==> config.mk <==
export PLATFORM = asap7
export DESIGN_NAME = interrupt_gateway
export DESIGN_NICKNAME = d
export VERILOG_FILES = /design/src/rtl/interrupt_pkg.sv /design/src/rtl/irq_line_filter.sv /design/src/rtl/interrupt_gateway.sv
export SDC_FILE = /design/constraint.sdc
export NUM_CORES = 1
export LEC_CHECK = 0
export ABC_AREA = 1
export BUFFER_PORTS_ARGS = -buffer_cell BUFx2_ASAP7_75t_R
export CAP_MARGIN = 10
export CORE_MARGIN = 1.2
export CORE_UTILIZATION = 50
export CORNER = BC
export DETAILED_ROUTE_END_ITERATION = 8
export PLACE_DENSITY = 0.71
export SLEW_MARGIN = 15
export SYNTH_ARGS = -nofsm -noshare
export SYNTH_HDL_FRONTEND = slang
export SYNTH_HIERARCHICAL = 1
export SYNTH_MINIMUM_KEEP_SIZE = 0
export SYNTH_SLANG_ARGS = --single-unit
==> constraint.sdc <==
# times in ps, capacitances in fF
create_clock -name clk -period 520 [get_ports clk]
set_clock_uncertainty 15 [all_clocks]
set_input_delay 52 -clock clk [delete_from_list [all_inputs] [get_ports clk]]
set_output_delay 52 -clock clk [all_outputs]
set_load 1 [all_outputs]
==> src/rtl/interrupt_pkg.sv <==
// rtl/interrupt_pkg.sv - shared interrupt line widths and vector types
// Purpose: common sizing for interrupt_gateway and interrupt_controller.
// Ports: none (package).
package interrupt_pkg;

  localparam int INTERRUPT_LINES = 16;
  localparam int INTERRUPT_BITS  = $clog2(INTERRUPT_LINES);
  localparam int FILTER_BITS     = 4;

  typedef logic [INTERRUPT_LINES-1:0] irq_vec_t;
  typedef logic [FILTER_BITS-1:0]     filter_len_t;

endpackage

==> src/rtl/irq_line_filter.sv <==
// rtl/irq_line_filter.sv - one interrupt line: synchronizer, polarity, stable-count filter
// Purpose: turns one raw asynchronous wire into a filtered, polarity-adjusted level.
// Ports:
//   clk, rst_n   clock, async active-low reset
//   raw          raw asynchronous input
//   pol          current polarity bit (1 = active-low line)
//   pol_load     polarity bit is being flipped this cycle
//   filter_len   required stable cycles minus one
//   sync_out     synchronized, polarity-adjusted, unfiltered level
//   level_out    filtered level
module irq_line_filter
  import interrupt_pkg::*;
#(
  parameter int SYNC_STAGES = 2,
  parameter int FILTER_BITS = 4
) (
  input  logic                   clk,
  input  logic                   rst_n,
  input  logic                   raw,
  input  logic                   pol,
  input  logic                   pol_load,
  input  logic [FILTER_BITS-1:0] filter_len,
  output logic                   sync_out,
  output logic                   level_out
);

  logic [SYNC_STAGES-1:0] sync_q;
  logic [FILTER_BITS-1:0] cnt_q;
  logic                   level_q;
  logic                   s;
  logic                   p;

  always_ff @(posedge clk or negedge rst_n) begin
    if (!rst_n) begin
      sync_q <= '0;
    end else begin
      sync_q <= {sync_q[SYNC_STAGES-2:0], raw};
    end
  end

  assign s        = sync_q[SYNC_STAGES-1];
  assign p        = s ^ pol;
  assign sync_out = p;

  // pol_load only fires when the bit flips, so the new polarity is ~pol.
  // The >= compare keeps the counter from ever wrapping, and lets a
  // shortened filter_len release an in-flight count on the next edge.
  always_ff @(posedge clk or negedge rst_n) begin
    if (!rst_n) begin
      cnt_q   <= '0;
      level_q <= 1'b0;
    end else if (pol_load) begin
      level_q <= s ^ ~pol;
      cnt_q   <= '0;
    end else if (p == level_q) begin
      cnt_q   <= '0;
    end else if (cnt_q >= filter_len) begin
      level_q <= p;
      cnt_q   <= '0;
    end else begin
      cnt_q   <= cnt_q + 1'b1;
    end
  end

  assign level_out = level_q;

endmodule

==> src/rtl/interrupt_gateway.sv <==
// rtl/interrupt_gateway.sv - conditions raw device interrupts into clean levels
// Purpose: per-line synchronizer, software polarity inversion and glitch filter
//          feeding interrupt_controller.interrupt_id.
// Ports:
//   clk, rst_n                      clock, async active-low reset
//   irq_raw                         raw asynchronous device lines
//   polarity_we/wdata, polarity_val polarity register write / read
//   filter_we/wdata, filter_val     filter length register write / read
//   irq_sync                        synchronized, polarity-adjusted, unfiltered status
//   interrupt_id                    filtered levels to the controller
module interrupt_gateway
  import interrupt_pkg::*;
#(
  parameter int INTERRUPT_LINES = interrupt_pkg::INTERRUPT_LINES,
  parameter int SYNC_STAGES     = 2,
  parameter int FILTER_BITS     = interrupt_pkg::FILTER_BITS,
  parameter int FILTER_RESET    = 0
) (
  input  logic                       clk,
  input  logic                       rst_n,
  input  logic [INTERRUPT_LINES-1:0] irq_raw,
  input  logic                       polarity_we,
  input  logic [INTERRUPT_LINES-1:0] polarity_wdata,
  output logic [INTERRUPT_LINES-1:0] polarity_val,
  input  logic                       filter_we,
  input  logic [FILTER_BITS-1:0]     filter_wdata,
  output logic [FILTER_BITS-1:0]     filter_val,
  output logic [INTERRUPT_LINES-1:0] irq_sync,
  output logic [INTERRUPT_LINES-1:0] interrupt_id
);

  logic [INTERRUPT_LINES-1:0] polarity_q;
  logic [FILTER_BITS-1:0]     filter_q;
  logic [INTERRUPT_LINES-1:0] pol_load;

  always_ff @(posedge clk or negedge rst_n) begin
    if (!rst_n) begin
      polarity_q <= '0;
      filter_q   <= FILTER_BITS'(FILTER_RESET);
    end else begin
      if (polarity_we) polarity_q <= polarity_wdata;
      if (filter_we)   filter_q   <= filter_wdata;
    end
  end

  // Only lines whose polarity bit actually changes get their output reloaded.
  assign pol_load     = {INTERRUPT_LINES{polarity_we}} & (polarity_wdata ^ polarity_q);
  assign polarity_val = polarity_q;
  assign filter_val   = filter_q;

  for (genvar i = 0; i < INTERRUPT_LINES; i++) begin : g_line
    irq_line_filter #(
      .SYNC_STAGES (SYNC_STAGES),
      .FILTER_BITS (FILTER_BITS)
    ) u_line (
      .clk        (clk),
      .rst_n      (rst_n),
      .raw        (irq_raw[i]),
      .pol        (polarity_q[i]),
      .pol_load   (pol_load[i]),
      .filter_len (filter_q),
      .sync_out   (irq_sync[i]),
      .level_out  (interrupt_id[i])
    );
  end

endmodule
# Yosys cells after proc, flatten, opt, wreduce, memory -nomap -nowiden
# Index checks and enable logic that the tools add are counted.
[totals]
latch_bits = 0
input_bits = 40
output_inout_bits = 52
romBits = 0
n_memories = 0
ff_bits = 132
ramBits = 0
[op_classes]
n_bitwise = 50
order_cmp = 16
mul = 0
n_mux = 96
div = 0
n_reduce_logical = 32
addsub = 16
eq_ne = 32
shifts = 0
[ops]
columns = ["operator", "n"]
rows = [
  ["$mux 4", 48],
  ["$add 4x1->4 const B", 16],
  ["$ge 4x4->1", 16],
  ["$mux 1", 48],
  ["$ne 2x2->1 const B", 16],
  ["$reduce_and 2->1", 16],
  ["$reduce_bool 2->1", 16],
  ["$xor 1x1->1", 32],
  ["$and 16x16->16", 1],
  ["$eq 1x1->1", 16],
  ["$not 1->1", 16],
  ["$xor 16x16->16", 1],
]

# Longest topological paths before layout
# Gate-level depths: netlist of run 1.
[depth]
ltp_word = 4
depth_mapped = 7

# Cells and area by module
# The synthesis of run 1 kept the hierarchy.
[by_module_without_submodules]
columns = ["mod", "instances", "cells_each", "area_per_inst_um2", "seq_area_each_um2"]
rows = [
  ["irq_line_filter", 16, 44, 6.371, 2.654],
  ["interrupt_gateway", 1, 152, 18.983, 7.582],
]

# Least setup slack after synthesis of run 1
# Ideal clock, no wire load.
[synth_path]
kind = "reg2reg"
startpoint = "reg filter_q[3] (netlist: filter_val[3])"
endpoint = "reg g_line[0].u_line.cnt_q[0]"
t_required_ps = 490.1
period_less_slack_ps = 277.9
setup_slack_ps = 242.1
path_buffers = 0
t_arrival_ps = 248.0
stages_incl_launch_ff = 6
cell_sequence = "DFFASRHQNx1 INVx1 XNOR2x2 NOR2x2 AOI21x1 AND4x2"
[synth_between]
elab_chain_cells = 4
[synth_lines]
columns = ["item", "line", "source"]
rows = [
  ["start: declaration", "interrupt_gateway.sv:33", "logic [FILTER_BITS-1:0] filter_q;"],
  ["start signal: assignment", "interrupt_gateway.sv:39", "filter_q <= FILTER_BITS'(FILTER_RESET);"],
  ["start signal: assignment", "interrupt_gateway.sv:42", "if (filter_we) filter_q <= filter_wdata;"],
  ["$ge 4x4->1", "irq_line_filter.sv:57", "end else if (cnt_q >= filter_len) begin"],
  ["$mux 4", "irq_line_filter.sv:57", ""],
  ["$mux 4", "irq_line_filter.sv:55", "end else if (p == level_q) begin"],
  ["$mux 4", "irq_line_filter.sv:52", "end else if (pol_load) begin"],
  ["end signal: assignment", "irq_line_filter.sv:61", "cnt_q <= cnt_q + 1'b1;"],
  ["end: declaration", "irq_line_filter.sv:28", "logic [FILTER_BITS-1:0] cnt_q;"],
]
# No other way between the ends.
# A chain may end at the register's enable or synchronous reset.

# Worst setup path after layout of run 1
[layout_path]
startpoint = "reg filter_q[2] (netlist: filter_val[2])"
endpoint = "out filter_val[2]"
[layout_lines]
columns = ["item", "line", "source"]
rows = [
  ["end: declaration", "interrupt_gateway.sv:27", "output logic [FILTER_BITS-1:0] filter_val,"],
]
# No word-level cell between the ends.

==> load_flow_metrics.sql, run 1 <==
INSERT INTO impl_metrics (metric_group, metric, value, unit) VALUES
('power_and_ir_drop', 'ir_drop', '0.00297', 'V'),
('cts', 'clkSlewWorstSetupHoldPaths', '12', 'ps'),
('timing', 'fin_crit_sh', '61.0', '%'),
('floorplanning', 'core_outline_area', '239', 'µm²'),
('placed_design', 'globalplace.congestion', '0.533', ''),
('final_layout', 'fin_cells', '1286', ''),
('timing', 'slew_headroom', '26.9', '%'),
('placed_design', 'buffer_ports.inserted', '91', ''),
('floorplanning', 'die_x', '18.0', 'µm'),
('floorplanning', 'floorplan.io_pins', '92', ''),
('placed_design', 'placement.setup.worst_slack', '238', 'ps'),
('logic_synthesis', 'yosysUniqueCellTypes', '19', ''),
('global_routing', 'gr-usage-m2', '17.9', '%'),
('global_routing', 'grt_pass1_vias', '7338', ''),
('timing', 'final.setup.tns', '0', 'ps'),
('setup_path', 'rr_worst_depth', '6', ''),
('cts', 'cts_sinks', '132', ''),
('timing', 'postLayoutSetupSlackWorst', '203', 'ps'),
('global_routing', 'groute.layer.m3.usage', '15.7', '%'),
('worst_hold_path', 'hold_removal_path_class', 'primary input to async pin', ''),
('final_layout', 'antenna_diodes', '0', ''),
('logic_synthesis', 'synth-seq-area-share', '41.4', '%'),
('setup_path', 'critical_path.endpoint_type', 'output port', ''),
('cts', 'cts_root_buf', 'BUFx4', ''),
('global_routing', 'global_route_wire_length_before_repair', '3310', 'µm'),
('placed_design', 'dp_cells', '1171', ''),
('cts', 'htree_levels', '4', ''),
('timing', 'setup_repair_after_global_routing_missed_its_margin', 'false', ''),
('power_and_ir_drop', 'powerDensity', '9990', 'nW/µm²'),
('setup_path', 'regToRegStartpoint', 'filter_val[2]', ''),
('timing', 'maxClockFrequency', '3150', 'MHz'),
('power_and_ir_drop', 'net-switching-power', '519', 'µW'),
('logic_synthesis', 'ys_warn_count', '48', ''),
('timing', 'finalHoldViolCount', '0', ''),
('logic_synthesis', 'number_of_instances_in_the_synthesized_netlist', '856', ''),
('cts', 'ctsLongestPathBuffers', '2', ''),
('cts', 'cts_tree', 'done', ''),
('floorplanning', 'placement_rows', '57', ''),
('power_and_ir_drop', 'post_layout_total_power', '1.46', 'mW'),
('power_and_ir_drop', 'leakagePower', '77.2', 'nW'),
('timing', 'final.min_clock_period', '317', 'ps'),
('run_status', 'run_status', 'complete, no violations', ''),
('power_and_ir_drop', 'power_frac_clock', '26.3', '%'),
('global_routing', 'global_route.usage.m4', '2.41', '%'),
('power_and_ir_drop', 'register_share_of_total_power', '33.1', '%'),
('logic_synthesis', 'syn_area_per_cell', '0.141', 'µm²'),
('setup_path', 'critical_path_peak_fanout', '33', ''),
('power_and_ir_drop', 'power.internal', '941', 'µW'),
('final_layout', 'final_area', '146', 'µm²'),
('floorplanning', 'dieHeight', '18.0', 'µm'),
('final_layout', 'nets', '1200', ''),
('setup_path', 'critical_path_arrival', '250', 'ps'),
('timing', 'worst_slew_pin_slew', '234', 'ps'),
('setup_path', 'timing.critical_path.from', 'filter_val[2]', ''),
('cts', 'clock_latency_late_sink', '62', 'ps'),
('detailed_routing', 'drt_iter0_markers', '109', ''),
('timing', 'hold-worst-slack', '0.152', 'ps'),
('detailed_routing', 'routed_wirelength', '1960', 'µm'),
('setup_path', 'crit_path_end', 'filter_val[2]', ''),
('final_layout', 'final_util', '61.2', '%'),
('placed_design', 'dpl_cell_area', '135', 'µm²'),
('cts', 'cts_buffers', '17', ''),
('timing', 'slew_viol_final', '0', ''),
('final_layout', 'area.growth.synth_to_final', '20.8', '%'),
('power_and_ir_drop', 'swShare', '35.5', '%'),
('detailed_routing', 'vias', '7768', ''),
('setup_path', 'crit_type', 'flip-flop to output port', ''),
('timing', 'final-setup-viol-count', '0', ''),
('detailed_routing', 'detail_route.first_pass.iterations', '3', ''),
('global_routing', 'maximum_number_of_pins_on_one_net_before_global_route_repair', '68', ''),
('placed_design', 'hpwl', '1410', 'µm');
## flip-flops by register name, indices dropped and copies added (netlist names)
| signal | flops |
|---|---|
| g_line.u_line/cnt_q | 64 |
| g_line.u_line/sync_q | 32 |
| g_line.u_line/level_out | 16 |
| polarity_val | 16 |
| filter_val | 4 |
## cells in the mapped netlist (all sizes together)
cell | number | area share [%]
AND2 | 64 | 4.6
DFFASRHQN | 132 | 41
INV | 164 | 6.1
TIEHI | 17 | 0.61
NOR2 | 80 | 6.6
NAND2 | 68 | 4.9
BUF | 7 | 0.86
OAI21 | 68 | 6.6
XNOR2 | 32 | 4.2
XOR2 | 80 | 11
OR2 | 16 | 1.2
AOI21 | 64 | 6.2
AND4 | 64 | 6.2
## how the worst min path moves through the flow
stage | from | endpoint | slack, ps | cells after the start
final | rst_n | g_line[15].u_line/sync_q[1] | 0.2 | 2
after global routing | polarity_wdata[6] | polarity_val[6] | 0.07 | 4
after CTS | polarity_wdata[10] | polarity_val[10] | 0.05 | 4
after detailed placement | g_line[5].u_line/sync_q[0] | g_line[5].u_line/sync_q[1] | 16 | 1
after global placement | g_line[2].u_line/sync_q[0] | g_line[2].u_line/sync_q[1] | 16 | 1
after floorplan | g_line[0].u_line/sync_q[0] | g_line[0].u_line/sync_q[1] | 16 | 1
## kinds of logic (layout without fill, tap and decap cells)
logic type / count (synthesis) / count (layout) / share of synthesized area, %
AOI/OAI and AO/OA: 132 / 132 / 12.7
xor gates and xnor gates: 112 / 112 / 14.9
buffers and inverters: 171 / 372 / 6.98
DFF: 132 / 132 / 41.4
other: 17 / 132 / 0.615
and+or+nand+nor: 292 / 292 / 23.4
## layout make-up
cell class,instances,area (µm²)
multi-input cells,536,61.7
clock buffers,20,3.89
flip-flops and latches,132,50.0
well taps,114,3.32
fillers,1273,92.4
repair buffers,177,13.0
tie cells,132,5.77
clock inverters,11,0.933
inverters,164,7.41
## worst max-delay path, stage by stage (launching register included)
cell and delay (ps):
DFFASRHQNx1 45, INVx1 96, BUFx2 35
## power by group through the flow
stage / logic (mW) / registers, mW / clock network [mW]
final: 0.593 / 0.483 / 0.384
after global routing: 0.622 / 0.490 / 0.402
after CTS: 0.596 / 0.484 / 0.390
after detailed placement: 0.581 / 0.490 / 0
after global placement: 0.576 / 0.489 / 0
after floorplan: 0.496 / 0.481 / 0
## layout by cell type, fill, tap and decap left out
cell	n
INVx3	6
XOR2x2	80
DFFASRHQNx1	132
AOI21x1	64
BUFx8	3
BUFx2	174
AND2x2	64
INVx5	4
INVx2	16
OR2x2	16
OAI21x1	68
TIEHIx1	132
INVx4	1
BUFx3	2
NOR2x2	16
BUFx10	16
XNOR2x2	32
NAND2x1	68
BUFx4	1
NOR2x1	64
INVx1	148
AND4x2	64
BUFx6f	1
## timing repair
item	CTS	global route
gates resized for setup	0	0
hold buffers	82	2
hold endpoints to repair	37	2
## layer usage
layer / wire (µm) / part of all wire [%]
M3: 984 / 50
M5: 45 / 2.3
M2: 786 / 40
M4: 145 / 7.4
M7: 0 / 0
M6: 0 / 0
Note: power is estimated with default switching activity, not from simulation.
==> run 2, diff against run 1 <==
--- a/config.mk
+++ b/config.mk
@@ -5,14 +5,14 @@
 export SDC_FILE = /design/constraint.sdc
 export NUM_CORES = 1
 export LEC_CHECK = 0
-export ABC_AREA = 1
+export ABC_AREA = 0
 export BUFFER_PORTS_ARGS = -buffer_cell BUFx2_ASAP7_75t_R
 export CAP_MARGIN = 10
 export CORE_MARGIN = 1.2
 export CORE_UTILIZATION = 50
 export CORNER = BC
 export DETAILED_ROUTE_END_ITERATION = 8
-export PLACE_DENSITY = 0.71
+export PLACE_DENSITY = 0.74
 export SLEW_MARGIN = 15
 export SYNTH_ARGS = -nofsm -noshare
 export SYNTH_HDL_FRONTEND = slang
==> constraint.sdc (replaced) <==
# times in ps, capacitances in fF
create_clock -name clk -period 275 [get_ports clk]
set_clock_uncertainty 15 [all_clocks]
set_input_delay 27.5 -clock clk [delete_from_list [all_inputs] [get_ports clk]]
set_output_delay 27.5 -clock clk [all_outputs]
set_load 1 [all_outputs]
==> run 2 against run 1 <==
- core utilization is 5.4 points higher
- global-route usage is 0.76 points higher
- final cell count is 9.3% lower
- wire length is 1.8% lower
- via count is 7.8% lower
- design area is 5.2% lower
- highest routed layer unchanged
==> load_flow_metrics.sql, run 2 <==
INSERT INTO impl_metrics (metric_group, metric, value, unit) VALUES
('run', 'max_cap_viol_count', '0', ''),
('timing', 'setup_repair_after_global_routing_missed_its_margin', 'false', ''),
('final_layout', 'drive_gt1_share', '54.9', '%'),
('setup_path', 'critical_path_arrival', '264', 'ps'),
('final_layout', 'final.fill_count', '953', ''),
('logic_synthesis', 'syn_area', '107', 'µm²'),
('final_layout', 'reg.largest.list', 'g_line.u_line/cnt_q: 64 flops, g_line.u_line/sync_q: 32 flops', ''),
('power_and_ir_drop', 'powerDensity', '19800', 'nW/µm²'),
('floorplanning', 'dieHeight', '17.0', 'µm'),
('timing', 'maxClockFrequency', '4290', 'MHz'),
('logic_synthesis', 'synth_top_cell_area_share', '47.0', '%'),
('setup_path', 'critical_path_peak_fanout', '18', ''),
('detailed_routing', 'vias', '7165', ''),
('logic_synthesis', 'yosys_most_used_dff', 'DFFASRHQNx1', ''),
('placed_design', 'hpwl', '1260', 'µm'),
('floorplanning', 'placement_rows', '53', ''),
('final_layout', 'antenna_diodes', '0', ''),
('logic_synthesis', 'ys_warn_count', '48', ''),
('placed_design', 'globalplace.congestion', '0.539', ''),
('setup_path', 'crit_slowest_cell', 'OA211x2', ''),
('setup_path', 'critical_path.endpoint_type', 'flip-flop', ''),
('run_status', 'run_status', 'complete, no violations', ''),
('final_layout', 'layout.area.seq', '50.0', 'µm²'),
('setup_path', 'critical_path_cell_sequence', 'INVx1, OA211x2, OR4x2, AOI21x1, OA31x2', ''),
('timing', 'final.min_clock_period', '233', 'ps'),
('cts', 'cts_buffers', '17', ''),
('detailed_routing', 'route.m3.wl', '988', 'µm'),
('cts', 'cts_tree', 'done', ''),
('global_routing', 'track_usage', '8.49', '%'),
('detailed_routing', 'routed_wirelength', '1930', 'µm'),
('logic_synthesis', 'syn_area_per_cell', '0.161', 'µm²'),
('logic_synthesis', 'yosys.area.top_type', 'DFFASRHQNx1', ''),
('final_layout', 'regMostFlops', 'g_line.u_line/cnt_q', ''),
('detailed_routing', 'vias_per_cell', '6.14', ''),
('setup_path', 'rr_worst_depth', '5', ''),
('final_layout', 'nets', '1090', ''),
('detailed_routing', 'drt_drc_violations_left', '0', ''),
('timing', 'fin_crit_sh', '84.8', '%'),
('floorplanning', 'floorplan.initialDensity', '51.3', '%'),
('setup_path', 'worst-endpoint-required', '306', 'ps'),
('cts', 'htree_levels', '4', ''),
('logic_synthesis', 'synthTopCellsByArea', 'DFFASRHQNx1 (47%), XNOR2x2 (9.5%), AND2x2 (6.6%)', ''),
('detailed_routing', 'route.antenna.remaining_nets', '0', ''),
('timing', 'final-setup-viol-count', '0', ''),
('final_layout', 'final_util', '66.6', '%'),
('timing', 'final.setup.tns', '0', 'ps'),
('logic_synthesis', 'synth_seq_cells', '132', ''),
('power_and_ir_drop', 'leakagePower', '74.3', 'nW'),
('setup_path', 'crit_type', 'flip-flop to flip-flop', ''),
('logic_synthesis', 'synthMostInstantiatedCell', 'DFFASRHQNx1', ''),
('detailed_routing', 'drt_iter0_markers', '158', ''),
('timing', 'slew_headroom', '51.2', '%'),
('logic_synthesis', 'synth_async_sr_flop_share', '100', '%'),
('timing', 'slew_viol_final', '0', ''),
('detailed_routing', 'route.m4.wl', '201', 'µm'),
('logic_synthesis', 'number_of_instances_in_the_synthesized_netlist', '663', ''),
('cts', 'cts_sinks', '132', ''),
('final_layout', 'most_common_library_cell_in_the_layout_ignoring_fill_and_taps', 'BUFx2', ''),
('global_routing', 'grt_remaining_overflow', '0', ''),
('global_routing', 'grt_pass1_vias', '6863', ''),
('floorplanning', 'die_x', '17.0', 'µm'),
('cts', 'clkSlewWorstSetupHoldPaths', '10', 'ps'),
('logic_synthesis', 'yosysUniqueCellTypes', '29', ''),
('setup_path', 'regToRegStartpoint', 'filter_val[0]', ''),
('detailed_routing', 'detail_route.first_pass.iterations', '4', ''),
('setup_path', 'timing.critical_path.from_type', 'flip-flop', ''),
('final_layout', 'fin_cells', '1167', ''),
('logic_synthesis', 'synth_commonest_cells', 'DFFASRHQNx1 (132), INVx1 (84), AND2x2 (80), XNOR2x2 (63), XOR2x2 (33)', ''),
('power_and_ir_drop', 'ir_drop', '0.00627', 'V'),
('cts', 'post_cts.resized_instances', '0', ''),
('logic_synthesis', 'synth-seq-area-share', '47.0', '%'),
('placed_design', 'buffer_ports.inserted', '91', ''),
('timing', 'worst_slew_pin_slew', '156', 'ps'),
('cts', 'ctsLongestPathBuffers', '2', ''),
('floorplanning', 'core_outline_area', '208', 'µm²'),
('timing', 'finalHoldViolCount', '0', ''),
('global_routing', 'global_route_wire_length_before_repair', '3210', 'µm'),
('final_layout', 'most_frequent_cells_in_the_layout', 'BUFx2 (252), DFFASRHQNx1 (132), TIEHIx1 (132)', ''),
('floorplanning', 'fp.dieArea', '289', 'µm²'),
('setup_path', 'cp_slowest_stage_delay', '50', 'ps'),
('setup_path', 'timing.reg2reg.setup_slack', '42', 'ps'),
('placed_design', 'dp_cells', '978', ''),
('floorplanning', 'floorplan.io_pins', '92', ''),
('detailed_routing', 'wire_per_inst', '1.65', 'µm'),
('detailed_routing', 'wl_m2', '691', 'µm'),
('final_layout', 'multi_input_comb_area', '51.1', 'µm²'),
('final_layout', 'area.growth.synth_to_final', '29.9', '%'),
('setup_path', 'critical_r2r_capture', 'g_line[12].u_line/level_out', ''),
('worst_hold_path', 'hold_removal_path_class', 'primary input to async pin', ''),
('final_layout', 'largest_register_ff_count', '64', ''),
('cts', 'clock_latency_late_sink', '61', 'ps'),
('cts', 'cts_root_buf', 'BUFx4', ''),
('global_routing', 'maximum_number_of_pins_on_one_net_before_global_route_repair', '49', '');
run 2: cell count changes after synthesis, sizes merged, moves of 16 or more:
cell   change
AND2      +16
AND3      +31
AND4      -47
AO21      +21
AOI21     -49
INV       -80
MAJ       +16
NAND2     -53
NOR2      -60
OAI21     -52
OR3       +17
XNOR2     +47
XOR2      -47
run 2: report_power, final:
| group | leakage (nW) | internal, mW | switching, mW |
|---|---|---|---|
| clock | 4.98 | 0.528 | 0.272 |
| combinational | 54.7 | 0.616 | 0.381 |
| sequential | 14.7 | 0.754 | 0.187 |
| total | 74.3 | 1.90 | 0.840 |
run 2: cells by family (layout without fill, tap and decap cells):
group	after synthesis	in the layout	share of synthesized area (%)
AO/OA/AOI/OAI	85	85	10.5
other	17	132	0.698
adder cells (fa/ha/maj)	16	16	1.97
flip-flops	132	132	47.0
buffers and inverters	90	373	4.35
AND/OR/NAND/NOR	211	211	18.5
XOR/XNOR	112	112	17.1
run 2: worst max path at each step:
| stage | start | end |
|---|---|---|
| detailed placement | filter_val[0] | g_line[2].u_line/level_out |
| global placement | filter_val[0] | g_line[5].u_line/level_out |
| global route | filter_val[0] | g_line[12].u_line/level_out |
| finish | filter_val[0] | g_line[12].u_line/level_out |
| CTS | filter_val[0] | g_line[12].u_line/level_out |
| floorplan | filter_val[2] | g_line[0].u_line/cnt_q[2] |
run 2: what timing repair did:
action / in CTS / in global routing
setup endpoints to repair: 0 / 0
setup buffers: 0 / 0
hold endpoints to repair: 93 / 0
hold buffers: 159 / 0
run 2: worst max-delay path: cells and delay by family, from the launching register on:
kind | cells | cell delay, ps
flip-flops | 1 | 44
AND/OR/NAND/NOR | 1 | 34
buffers and inverters | 1 | 41
AO/OA/AOI/OAI | 3 | 80
run 2: final cells by class:
class	instances	share of cell area, %
clock buffers	29	3.85
tie cells	132	4.17
repair buffers	259	14.0
well taps	106	2.23
clock inverters	1	0.0526
inverters	84	2.66
flip-flops and latches	132	36.1
multi-input cells	424	36.9
run 2: metrics by stage:
| stage | worst slack [ps] | cell area [µm²] | hold slack (ps) | power, mW |
|---|---|---|---|---|
| final | 41.8 | 138 | 0.450 | 2.74 |
| after CTS | 41.7 | 138 | 0.678 | 2.75 |
| after global placement | 45.9 | 121 | 13.5 | 1.88 |
| after floorplan | 14.7 | 112 | -4.40 | 1.72 |
| after detailed placement | 45.0 | 121 | 13.6 | 1.89 |
| after global routing | 33.3 | 138 | 0.575 | 2.83 |
run 2: routing by layer:
metal  GRT usage [%]  share of wire (%)
M2              18.8                 36
M3              17.7                 51
M4              2.90                 10
M5              2.02                2.3
M6                 0                  0
M7                 0                  0
==> run 3, diff against run 2 <==
--- a/config.mk
+++ b/config.mk
@@ -5,7 +5,7 @@
 export SDC_FILE = /design/constraint.sdc
 export NUM_CORES = 1
 export LEC_CHECK = 0
-export ABC_AREA = 0
+export ABC_AREA = 1
 export BUFFER_PORTS_ARGS = -buffer_cell BUFx2_ASAP7_75t_R
 export CAP_MARGIN = 10
 export CORE_MARGIN = 1.2
==> constraint.sdc (replaced) <==
# times in ps, capacitances in fF
create_clock -name clk -period 200 [get_ports clk]
set_clock_uncertainty 15 [all_clocks]
set_input_delay 20 -clock clk [delete_from_list [all_inputs] [get_ports clk]]
set_output_delay 20 -clock clk [all_outputs]
set_load 1 [all_outputs]
==> run 3 against run 2 <==
- the flow now finishes with violations (negative setup slack)
- non-clock buffer count increased by 154
- largest power group unchanged
- register-to-register slack worse by 42 ps
- setup slack got worse by 47 ps
==> load_flow_metrics.sql, run 3 (synthesized netlist as in run 1, its figures left out) <==
INSERT INTO impl_metrics (metric_group, metric, value, unit) VALUES
('final_layout', 'final_util', '70.4', '%'),
('power_and_ir_drop', 'leakagePower', '94.4', 'nW'),
('cts', 'cts_buffers', '17', ''),
('run_status', 'run_status', 'finished with violations', ''),
('floorplanning', 'floorplan.initialDensity', '50.7', '%'),
('placed_design', 'dp_cells', '1203', ''),
('power_and_ir_drop', 'register_share_of_total_power', '30.0', '%'),
('setup_path', 'critical_path_peak_fanout', '3', ''),
('run_status', 'violated_checks', 'negative setup slack', ''),
('cts', 'cts_root_buf', 'BUFx4', ''),
('power_and_ir_drop', 'post_layout_total_power', '4.18', 'mW'),
('final_layout', 'most_frequent_cells_in_the_layout', 'BUFx2 (275), DFFASRHQNx1 (132), TIEHIx1 (132)', ''),
('floorplanning', 'fp.dieArea', '322', 'µm²'),
('placed_design', 'hpwl', '1530', 'µm'),
('timing', 'final-setup-viol-count', '5', ''),
('setup_path', 'timing.reg2reg.setup_slack', '-0.5', 'ps'),
('cts', 'cts_tree', 'done', ''),
('timing', 'fin_crit_sh', '102', '%'),
('final_layout', 'most_common_library_cell_in_the_layout_ignoring_fill_and_taps', 'BUFx2', ''),
('setup_path', 'crit_type', 'flip-flop to output port', ''),
('power_and_ir_drop', 'combPwrFrac', '42.2', '%'),
('final_layout', 'largest_register_ff_count', '64', ''),
('power_and_ir_drop', 'net-switching-power', '1.40', 'mW'),
('global_routing', 'track_usage', '9.02', '%'),
('detailed_routing', 'wire_per_inst', '1.56', 'µm'),
('setup_path', 'timing.critical_path.from_type', 'flip-flop', ''),
('power_and_ir_drop', 'swShare', '33.4', '%'),
('final_layout', 'final_area', '168', 'µm²'),
('detailed_routing', 'drt_iter0_markers', '138', ''),
('timing', 'hold-worst-slack', '2.16', 'ps'),
('placed_design', 'globalplace.congestion', '0.527', ''),
('cts', 'clock_latency_late_sink', '62', 'ps'),
('placed_design', 'buffer_ports.inserted', '91', ''),
('floorplanning', 'placement_rows', '57', ''),
('setup_path', 'critical_path_arrival', '170', 'ps'),
('timing', 'slew_viol_final', '0', ''),
('final_layout', 'antenna_diodes', '0', ''),
('final_layout', 'final.fill_count', '1148', ''),
('final_layout', 'fin_cells', '1523', ''),
('floorplanning', 'core_outline_area', '239', 'µm²'),
('detailed_routing', 'detail_route.first_pass.iterations', '3', ''),
('global_routing', 'grt_pass1_vias', '8637', ''),
('power_and_ir_drop', 'ir_drop', '0.00897', 'V'),
('timing', 'finalHoldViolCount', '0', ''),
('power_and_ir_drop', 'powerDensity', '24900', 'nW/µm²'),
('cts', 'htree_levels', '4', ''),
('timing', 'worst_slew_pin_slew', '76.0', 'ps'),
('cts', 'cts_sinks', '132', ''),
('setup_path', 'critical_r2r_capture', 'g_line[12].u_line/cnt_q[2]', ''),
('worst_hold_path', 'worst_min_delay_path_startpoint', 'filter_wdata[3]', ''),
('floorplanning', 'dieHeight', '18.0', 'µm'),
('cts', 'clkSlewWorstSetupHoldPaths', '11', 'ps'),
('timing', 'final.setup.tns', '-7.52', 'ps'),
('floorplanning', 'die_x', '18.0', 'µm'),
('setup_path', 'rr_worst_depth', '6', ''),
('cts', 'ctsLongestPathBuffers', '2', ''),
('timing', 'final.min_clock_period', '205', 'ps'),
('timing', 'postLayoutSetupSlackWorst', '-4.72', 'ps'),
('power_and_ir_drop', 'power.internal', '2.79', 'mW'),
('floorplanning', 'floorplan.io_pins', '92', ''),
('setup_path', 'critical_path.endpoint_type', 'output port', ''),
('worst_hold_path', 'hold-path-endpoint', 'filter_val[3]', ''),
('timing', 'slew_headroom', '76.3', '%'),
('final_layout', 'reg.largest.list', 'g_line.u_line/cnt_q: 64 flops, g_line.u_line/sync_q: 32 flops', ''),
('timing', 'maxClockFrequency', '4880', 'MHz'),
('final_layout', 'area.growth.synth_to_final', '38.9', '%'),
('worst_hold_path', 'hold_removal_path_class', 'primary input to flip-flop', ''),
('run', 'max_cap_viol_count', '0', ''),
('detailed_routing', 'vias_per_cell', '5.87', ''),
('final_layout', 'nets', '1436', ''),
('detailed_routing', 'vias', '8937', ''),
('timing', 'setup_repair_after_global_routing_missed_its_margin', 'true', ''),
('placed_design', 'dpl_cell_area', '138', 'µm²'),
('global_routing', 'maximum_number_of_pins_on_one_net_before_global_route_repair', '30', ''),
('detailed_routing', 'route.antenna.remaining_nets', '0', ''),
('final_layout', 'regMostFlops', 'g_line.u_line/cnt_q', ''),
('placed_design', 'placement.setup.worst_slack', '3.79', 'ps'),
('final_layout', 'drive_gt1_share', '54.6', '%'),
('setup_path', 'worst-endpoint-required', '165', 'ps'),
('global_routing', 'grt_remaining_overflow', '0', ''),
('detailed_routing', 'routed_wirelength', '2370', 'µm'),
('global_routing', 'global_route_wire_length_before_repair', '3850', 'µm'),
('detailed_routing', 'drt_drc_violations_left', '0', ''),
('power_and_ir_drop', 'power_frac_clock', '27.8', '%'),
('setup_path', 'regToRegStartpoint', 'filter_val[3]', ''),
('worst_hold_path', 'holdPathStages', '7', '');
## run 3: worst max path at each step
| stage | start | endpoint | slack, ps | depth (start not counted) |
|---|---|---|---|---|
| after floorplan | filter_val[2] | g_line[0].u_line/cnt_q[0] | 3 | 5 |
| after global placement | filter_val[3] | g_line[12].u_line/cnt_q[2] | 6 | 7 |
| after detailed placement | filter_val[1] | g_line[9].u_line/cnt_q[1] | 4 | 6 |
| after CTS | polarity_val[14] | irq_sync[14] | -5 | 4 |
| after global routing | polarity_val[11] | irq_sync[11] | -11 | 4 |
| final | polarity_val[11] | irq_sync[11] | -5 | 4 |
## run 3: routing by layer
layer  global-route usage, %  routed length (µm)
M2                      19.1                 836
M3                      20.0                1300
M4                      2.56                 173
M5                      2.04                  57
M6                         0                   0
M7                         0                   0
## run 3: repair_timing
action / 4_1_cts / 5_1_grt
cloned: 0 / 3
pin swaps: 16 / 90
hold buffers: 199 / 0
hold endpoints to repair: 248 / 0
resized for setup: 49 / 17
setup buffers: 54 / 32
setup endpoints to repair: 21 / 77
## run 3: layout make-up
class	count	area, µm²	share of cell area, %
inverters	164	7.99	4.76
flip-flops and latches	132	50.0	29.8
well taps	114	3.32	1.98
multi-input cells	536	61.7	36.7
clock buffers	28	5.39	3.21
tie cells	132	5.77	3.44
clock inverters	4	0.321	0.191
repair buffers	413	33.5	19.9
## run 3: worst max-delay path, stage by stage (launching register included)
cell,delay (ps)
DFFASRHQNx1,47
INVx2,13
XOR2x2,28
INVx2,7
BUFx3,13
## run 3: power groups by stage
stage	sequential (mW)	combinational [mW]	clock (mW)
detailed placement	1.27	1.53	0
global route	1.27	1.84	1.21
floorplan	1.25	1.28	0
global placement	1.27	1.52	0
finish	1.26	1.77	1.16
CTS	1.26	1.72	1.17
